==> config.mk <==
export PLATFORM = asap7
export DESIGN_NAME = memory_delay_tank
export DESIGN_NICKNAME = d
export VERILOG_FILES = /design/src/rtl/memory_delay_tank.sv
export SDC_FILE = /design/constraint.sdc
export NUM_CORES = 1
export LEC_CHECK = 0
export BUFFER_PORTS_ARGS = -buffer_cell BUFx4_ASAP7_75t_R
export CAP_MARGIN = 10
export CORE_MARGIN = 1
export CORE_UTILIZATION = 30
export CORNER = BC
export CTS_CLUSTER_DIAMETER = 20
export DETAILED_ROUTE_END_ITERATION = 10
export HOLD_SLACK_MARGIN = 6.0
export PLACE_DENSITY = 0.43
export SLEW_MARGIN = 20
export SYNTH_ARGS = -nofsm -noshare
export SYNTH_HDL_FRONTEND = slang
export SYNTH_SLANG_ARGS = --single-unit
==> constraint.sdc <==
# times in ps, capacitances in fF
create_clock -name tank_clk -period 450 [get_ports tank_clk]
set_clock_uncertainty 10 [all_clocks]
set_input_delay 22.5 -clock tank_clk [delete_from_list [all_inputs] [get_ports tank_clk]]
set_output_delay 22.5 -clock tank_clk [all_outputs]
set_load 5 [all_outputs]
==> src/rtl/memory_delay_tank.sv <==
// Recirculating serial delay-line memory: WORDS slots of WORD_BITS bits each.
// Optional display-tube monitor output enabled by defining MEMORY_TANK_MONITOR_EN.
module memory_delay_tank #(
    parameter int WORD_BITS = 36,
    parameter int WORDS     = 16,
    parameter int ADDR_W    = 4,
    parameter int BIT_W     = 6
) (
    input  logic              tank_clk,
    input  logic              tank_rst_n,
    input  logic              tank_mib,
    input  logic              tank_wr,
    input  logic              tank_clr,
    input  logic              tank_rd,
    input  logic [ADDR_W-1:0] tank_addr,
    output logic              tank_mob,
    output logic [BIT_W-1:0]  tank_bit_pos,
    output logic [ADDR_W-1:0] tank_word_pos,
    output logic              tank_word_sync
`ifdef MEMORY_TANK_MONITOR_EN
    ,
    output logic              tank_monitor
`endif
);

    localparam int DEPTH = WORDS * WORD_BITS;

    logic [DEPTH-1:0]  store_q, store_d;
    logic [BIT_W-1:0]  bit_pos_q, bit_pos_d;
    logic [ADDR_W-1:0] word_pos_q, word_pos_d;
    logic              mob_q, mob_d;
    logic              head_bit;
    logic              match;
    logic              tail_bit;

    // The head slot and the tail slot are the same word/bit position; the
    // tail bit re-enters the store and is seen at the head DEPTH cycles later.
    always_comb begin
        head_bit = store_q[DEPTH-1];
        match    = (word_pos_q == tank_addr);
        tail_bit = head_bit;
        if (match && tank_clr) begin
            tail_bit = 1'b0;
        end else if (match && tank_wr) begin
            tail_bit = tank_mib;
        end
        store_d = {store_q[DEPTH-2:0], tail_bit};
        mob_d   = head_bit & match & tank_rd;

        bit_pos_d  = bit_pos_q + 1'b1;
        word_pos_d = word_pos_q;
        if (bit_pos_q == BIT_W'(WORD_BITS - 1)) begin
            bit_pos_d = '0;
            if (word_pos_q == ADDR_W'(WORDS - 1)) begin
                word_pos_d = '0;
            end else begin
                word_pos_d = word_pos_q + 1'b1;
            end
        end
    end

    always_ff @(posedge tank_clk) begin
        if (!tank_rst_n) begin
            store_q    <= '0;
            bit_pos_q  <= '0;
            word_pos_q <= '0;
            mob_q      <= 1'b0;
        end else begin
            store_q    <= store_d;
            bit_pos_q  <= bit_pos_d;
            word_pos_q <= word_pos_d;
            mob_q      <= mob_d;
        end
    end

    assign tank_mob       = mob_q;
    assign tank_bit_pos   = bit_pos_q;
    assign tank_word_pos  = word_pos_q;
    assign tank_word_sync = (bit_pos_q == '0);

`ifdef MEMORY_TANK_MONITOR_EN
    logic monitor_q, monitor_d;

    always_comb begin
        monitor_d = head_bit;
    end

    always_ff @(posedge tank_clk) begin
        if (!tank_rst_n) begin
            monitor_q <= 1'b0;
        end else begin
            monitor_q <= monitor_d;
        end
    end

    assign tank_monitor = monitor_q;
`endif

endmodule

==> results of run 1 <==
## flip-flops by register name (all words and copies together) (netlist names)
signal / count
store_q: 576
tank_bit_pos: 6
tank_word_pos: 4
tank_mob: 1
## critical path, delay by kind of cell, from the launching register on
kind,cells,cell delay [ps]
buffers and inverters,1,22
and+or+nand+nor,2,50
DFF,1,63
## cells in the final DEF (no fill, tap or decap), drive strengths merged
cell / synthesis / layout
DFFHQN: 587 / 587
OAI21: 3 / 3
OR4: 3 / 3
AND3: 6 / 6
OR2: 2 / 2
NAND2: 5 / 5
OA211: 2 / 2
XOR2: 5 / 5
OR3: 4 / 4
AND4: 2 / 2
OR5: 2 / 2
NOR2: 577 / 577
BUF: 69 / 105
AO32: 1 / 1
AND2: 3 / 3
NAND3: 1 / 1
NOR3: 2 / 2
INV: 13 / 18
OA31: 1 / 1
XNOR2: 5 / 5
CKINVDC: 0 / 1
OA21: 3 / 3
## worst max-delay path by stage
stage / slack (ps) / depth (start not counted) / to
floorplan: 291 / 4 / tank_word_pos[3]
global placement: 219 / 4 / store_q[193]
detailed placement: 216 / 4 / store_q[196]
CTS: 198 / 3 / tank_word_sync
global route: 193 / 3 / tank_word_sync
finish: 204 / 3 / tank_word_sync
## synth_stat cells, drive strengths merged, types with 3 or more instances
cell	count	share of area (%)
OR3	4	0.17
NOR2	577	22
XNOR2	5	0.35
AND3	6	0.22
OR4	3	0.14
BUF	69	2.5
NAND2	5	0.19
INV	13	0.24
OA21	3	0.13
AND2	3	0.11
OAI21	3	0.15
DFFHQN	587	73
XOR2	5	0.34
## routing by layer
layer  share of wire, %  wire (um)  global-route usage [%]  vias to the layer above
M1                    -          -                       -                     3909
M5                  3.1         69                   0.927                        0
M2                   55       1240                    8.73                     4632
M3                   37        830                    4.90                      102
M6                    0          0                       0                        0
M4                  4.7        105                   0.922                       53
M7                    0          0                       0                        -
## through the flow
stage	total power, mW	hold slack [ps]
2_1_floorplan	2.10	12.0
3_3_place_gp	2.11	22.1
3_5_place_dp	2.11	20.9
4_1_cts	3.51	8.01
5_1_grt	3.56	9.76
6_report	3.47	14.6
## power by group
part / internal (mW) / switching (mW) / total [mW]
registers: 1.96 / 0.00234 / 1.97
clock network: 0.769 / 0.662 / 1.43
logic: 0.0187 / 0.0548 / 0.0735
total: 2.75 / 0.720 / 3.47
## area by class of cell
type | instances | share of cell area, %
Sequential cell | 587 | 67.2
Multi-Input combinational cell | 627 | 22.2
Clock buffer | 47 | 4.78
Tap cell | 258 | 2.95
Timing Repair Buffer | 58 | 2.28
Clock inverter | 6 | 0.338
Inverter | 13 | 0.235
## kinds of logic (layout without fill, tap and decap cells)
| family | after synthesis | in the layout | share of synthesized area [%] |
|---|---|---|---|
| buffers and inverters | 82 | 124 | 2.74 |
| XOR/XNOR | 10 | 10 | 0.691 |
| AND/OR/NAND/NOR | 607 | 607 | 22.9 |
| AO/OA/AOI/OAI | 10 | 10 | 0.523 |
| flip-flops | 587 | 587 | 73.1 |
==> qor_table.md, run 1 <==
| Stage | Item | Value |
|:---|:---|:---|
| outcome | Status | finished, final reports clean |
| finish | Number of filler instances in the final layout | 3159 |
| hold path | Worst-case hold path end point | tank_word_pos[1] |
| sta | Post-Route Setup TNS | 0 ps |
| flow run | # Max-Cap Violations | 0 |
| detailed routing | Total detailed-routing wirelength | 2.25 mm |
| place | Dpl ws | 216 ps |
| critical path | Required time of the critical path | 418 ps |
| cts | Clock tree from TritonCTS | done |
| cts | CTS H-Tree Depth | 1 |
| power and ir drop | Power density cells | 13600 mW/mm^2 |
| critical path | Maximum fanout encountered on the critical timing path | 8 |
| power and ir drop | Max VDD drop | 4.44 mV |
| cts | Root cell of the clock tree | BUFx8 |
| finish | Number of nets in the finished design | 1326 |
| die | Die span in y | 29.9 um |
| critical path | Count of cells along the worst register-to-register path | 6 |
| critical path | Capture instance of the worst register-to-register path | store_q[0] |
| finish | Total inserted antenna cells | 0 |
| detailed routing | Number of remaining DRC errors | 0 |
| yosys | Netlist Area Pre-Place | 234 um^2 |
| place | Post-placement cell area | 240 um^2 |
| critical path | Reg2reg start | tank_word_pos[1] |
| finish | Share of cells above drive strength 1 | 10.2% |
| die | Effective utilization at floorplan | 30.2% |
| finish | Multi-input gate area | 56.5 um^2 |
| finish | Number of standard cells in the layout, taps in and fillers out | 1596 |
| critical path | Cell with the largest stage delay on the worst path | DFFHQNx1 |
| cts | Inserted Clock Buffers | 29 |
| die | Top Ports | 22 |
| die | Die outline width | 29.9 um |
| place | Instance count after placement with tap cells included | 1520 |
| hold path | Launch instance of the worst min-delay path | tank_rst_n |
| global routing | Global-route wire length before repair | 3.93 mm |
| sta | Final Hold Fails | 0 |
| global routing | Via count of the first global-routing pass | 8440 |
| yosys | Sequential element share of the synthesized area | 73.1% |
| yosys | Avg Synthesized Cell Area | 0.181 um^2 |
| place | Number of buffer cells added on primary ports | 21 |
| detailed routing | 1st-iter DRT viols | 275 |
| detailed routing | Routed WL per cell | 1.41 um |
| global routing | Maximum number of pins on one net before global-route repair | 86 |
| finish | P&R area growth vs syn | 8.78% |
| critical path | Arrival time reported for the critical path endpoint | 214 ps |
| sta | Crit share post-route | 54.7% |
| die | Full die area | 896 um^2 |
| cts | Number of sinks driven by the clock tree | 587 |
| sta | RSZ-0062 raised after global routing | no |
| yosys | Net count after synthesis | 1306 |
| cts | Worst skew pair latency | 78 ps |
| sta | Final setup margin | 204 ps |
| yosys | Count of unique library cells instantiated by Yosys | 27 |
| die | Core area | 775 um^2 |
| critical path | Sequence of cells on the critical path | AND3x1 > AND4x2 > BUFx4 |
| cts | Post-CTS setup buffer count | 0 |
| critical path | Setup crit start | tank_bit_pos[3] |
| sta | Shortest period the worst path allows | 246 ps |
| detailed routing | Number of routed nets with antenna violations | 0 |
| critical path | Setup Crit Path Kind | flip-flop to output pin |
| yosys | Share of flip-flops with an asynchronous set or reset after synthesis | 0% |
| cts | Post-CTS Resized | 0 |
| critical path | Largest stage delay on the critical path | 63 ps |
| place | Detailed placer's ending HPWL | 1.07 mm |
| critical path | Setup slack of the worst register-to-register path | 262 ps |
| sta | Setup violation total in the final timing report | 0 |
| hold path | Hold Path Class | primary input to flip-flop |
| global routing | Sum of overflow across all layers after global routing | 0 |
| yosys | Count of mapped cells out of synthesis | 1296 |
| hold path | Worst Hold Depth | 6 |
| yosys | Flip-flop cell with the highest count after synthesis | DFFHQNx1 |
| finish | Final design instance area without fill | 255 um^2 |
| yosys | Synthesis warning total | 1 |
| sta | Achievable clock frequency | 4060 MHz |
| sta | Max-slew violation count | 0 |
| cts | CTS clk-pin slew, worst paths | 15 ps |
| die | Site row count | 103 |
| place | Placer congestion estimate | 0.496 |
| finish | Sequential cell area | 171 um^2 |
| detailed routing | Routed via count | 8696 |
| critical path | Kind of capture point of the worst setup path | output pin |
| sta | Headroom to the max-slew limit | 38.6% |
| critical path | Kind of start point of the critical path | flip-flop |
| global routing | Overall Global Routing Usage | 3.11% |
| cts | Hold-fix buffers, CTS | 23 |
| yosys | #FFs+latches synth | 587 |
| power and ir drop | Pleak | 134 nW |
| cts | Clock Path Buffers | 3 |
| sta | Actual transition at the worst max-transition pin | 196 ps |
| detailed routing | TritonRoute pass-1 iters | 2 |
| finish | Fin util | 32.9% |
| detailed routing | Via density per instance | 5.45 |
Note: power is estimated with default switching activity, not from simulation.
==> run 2: changes to the inputs <==
--- a/config.mk
+++ b/config.mk
@@ -13,7 +13,7 @@
 export CTS_CLUSTER_DIAMETER = 20
 export DETAILED_ROUTE_END_ITERATION = 10
 export HOLD_SLACK_MARGIN = 6.0
-export PLACE_DENSITY = 0.43
+export PLACE_DENSITY = 0.45
 export SLEW_MARGIN = 20
 export SYNTH_ARGS = -nofsm -noshare
 export SYNTH_HDL_FRONTEND = slang
==> constraint.sdc (replaced) <==
# times in ps, capacitances in fF
create_clock -name tank_clk -period 200 [get_ports tank_clk]
set_clock_uncertainty 10 [all_clocks]
set_input_delay 10 -clock tank_clk [delete_from_list [all_inputs] [get_ports tank_clk]]
set_output_delay 10 -clock tank_clk [all_outputs]
set_load 5 [all_outputs]
==> run 2 against run 1 <==
Effect of this change: final cell count rose by 1.6%; via count is 1.1% higher; flip-flop and latch count unchanged; global-route usage grew 0.059 points; cell area grew 0.34%; hold slack worse by 0.23 ps; first-iteration DRC count is 17% higher; critical path depth unchanged; utilization rose by 0.11 points; count of clock-buffer cells in the layout shrank 2; highest routed layer unchanged.
==> qor_table.md, run 2 (synthesized netlist as in run 1, its figures left out) <==
| Stage | Item | Value |
|:---|:---|:---|
| critical path | Maximum fanout encountered on the critical timing path | 9 |
| sta | Headroom to the max-slew limit | 70.6% |
| global routing | Global-route wire length before repair | 3.99 mm |
| place | Number of buffer cells added on primary ports | 21 |
| power and ir drop | Pleak | 135 nW |
| sta | Final Hold Fails | 0 |
| die | Die outline width | 29.9 um |
| detailed routing | 1st-iter DRT viols | 323 |
| critical path | Largest delay contributor family on the critical path | flip-flops |
| cts | Worst skew pair latency | 77 ps |
| critical path | Setup Crit Path Kind | flip-flop to output pin |
| sta | Achievable clock frequency | 5040 MHz |
| die | Effective utilization at floorplan | 30.2% |
| power and ir drop | Switching Fraction | 20.7% |
| critical path | Required time of the critical path | 180 ps |
| cts | Clock tree from TritonCTS | done |
| global routing | Via count of the first global-routing pass | 8669 |
| power and ir drop | Part of the power in combinational logic | 2.4% |
| die | Die span in y | 29.9 um |
| sta | Post-Route Setup TNS | 0 ps |
| outcome | Status | finished, final reports clean |
| cts | CTS H-Tree Depth | 1 |
| critical path | Crit path top cell by count | BUFx6f |
| die | Core area | 775 um^2 |
| power and ir drop | Clock group share of total power | 39.2% |
| critical path | Sequence of cells on the critical path | BUFx6f > AND4x2 > BUFx6f |
| finish | Most common cell after layout, fill and taps aside | DFFHQNx1 |
| place | Dpl ws | 38.0 ps |
| finish | P&R area growth vs syn | 9.15% |
| detailed routing | Number of routed nets with antenna violations | 0 |
| power and ir drop | Reg power frac | 58.4% |
| sta | Shortest period the worst path allows | 198 ps |
| cts | Root cell of the clock tree | BUFx8 |
| detailed routing | Number of remaining DRC errors | 0 |
| power and ir drop | Reported net switching power | 1.57 mW |
| power and ir drop | Cell internal power dissipation | 6.00 mW |
| finish | Number of nets in the finished design | 1355 |
| finish | Total inserted antenna cells | 0 |
| global routing | Sum of overflow across all layers after global routing | 0 |
| detailed routing | Routed via count | 8794 |
| sta | Max-slew violation count | 0 |
| critical path | Largest stage delay on the critical path | 43 ps |
| cts | Inserted Clock Buffers | 28 |
| sta | Crit share post-route | 99.2% |
| finish | Number of flip-flops in the largest register | 576 |
| sta | Setup violation total in the final timing report | 0 |
| die | Full die area | 896 um^2 |
| cts | CTS clk-pin slew, worst paths | 17 ps |
| finish | Commonest cells after routing, fill and taps aside | 583 x DFFHQNx1, 577 x NOR2x1, 34 x BUFx2, 26 x BUFx16f, 25 x BUFx3 |
| cts | Clock Path Buffers | 3 |
| place | Placer congestion estimate | 0.504 |
| sta | RSZ-0062 raised after global routing | yes |
| cts | Number of sinks driven by the clock tree | 587 |
| sta | Final setup margin | 1.53 ps |
| die | Site row count | 103 |
| critical path | Arrival time reported for the critical path endpoint | 178 ps |
| detailed routing | Total detailed-routing wirelength | 2.27 mm |
| flow run | # Max-Cap Violations | 0 |
| power and ir drop | Max VDD drop | 10.1 mV |
| power and ir drop | Power density cells | 29600 mW/mm^2 |
| critical path | Kind of start point of the critical path | flip-flop |
| global routing | Overall Global Routing Usage | 3.17% |
| finish | Register bank with the most flops | store_q |
| sta | Actual transition at the worst max-transition pin | 94.2 ps |
| finish | Share of cells above drive strength 1 | 12.2% |
| detailed routing | TritonRoute pass-1 iters | 3 |
| critical path | Cell with the largest stage delay on the worst path | DFFHQNx1 |
| die | Top Ports | 22 |
| finish | Fin util | 33.0% |
| detailed routing | Via density per instance | 5.42 |
| detailed routing | Routed WL per cell | 1.40 um |
| hold path | Hold Path Class | flip-flop to flip-flop |
| critical path | Kind of capture point of the worst setup path | output pin |
| place | Detailed placer's ending HPWL | 1.17 mm |
| power and ir drop | Final Total Pwr | 7.57 mW |
| global routing | Maximum number of pins on one net before global-route repair | 46 |
| critical path | Count of buffer and inverter cells on the critical path | 2 |
[run 2: cell count changes in the layout (fill, tap and decap cells not counted), moves of 2 or more]
cell	change
BUFx12	-2
DFFHQNx1	-4
BUFx6f	+6
BUFx24	-3
BUFx3	+19
DFFHQNx2	+4
BUFx2	+8
[run 2: final cells by class]
class	instances	area (um^2)
flip-flops and latches	587	171
repair buffers	88	8.31
well taps	258	7.52
inverters	13	0.598
clock buffers	45	11.0
multi-input cells	627	56.5
clock inverters	4	0.321
fillers	3136	519
[run 2: timing repair]
action | 4_1_cts | 5_1_grt
endpoints found under the hold margin | 450 | 0
pin swaps | 1 | 2
hold buffers | 30 | 0
gates cloned | 0 | 0
setup buffers | 3 | 1
setup endpoints to repair | 2 | 4
resized for setup | 5 | 2
[run 2: power by group through the flow]
stage	Combinational, mW	Sequential, mW	Clock [mW]
6_report	0.185	4.42	2.96
5_1_grt	0.195	4.41	3.15
4_1_cts	0.187	4.42	3.05
3_5_place_dp	0.175	4.58	0
3_3_place_gp	0.174	4.58	0
2_1_floorplan	0.159	4.58	0
[run 2: metal layers]
layer	routed length, um	up-vias	global-route usage [%]
M1	-	3963	-
M2	1220	4682	8.64
M3	879	103	5.27
M4	95	46	0.995
M5	74	0	0.797
M6	0	0	0
M7	0	-	0
[run 2: path summary, 6_finish.rpt]
| check | from | to | slack (ps) | cells after the start |
|---|---|---|---|---|
| setup / recovery | tank_bit_pos[0] | tank_word_sync | 2 | 3 |
| hold / removal | store_q[112] | store_q[113] | 14 | 1 |
| setup reg to reg | tank_word_pos[2] | store_q[0] | 4 | 7 |
| hold reg to reg | store_q[112] | store_q[113] | 14 | 1 |
[run 2: metrics by stage]
step                hold slack, ps  instances  cell area (um^2)
floorplan                   -0.538       1296               234
global placement              17.5       1539               241
detailed placement            17.3       1539               241
CTS                           9.90       1621               255
global route                  14.0       1622               256
finish                        14.4       1622               256
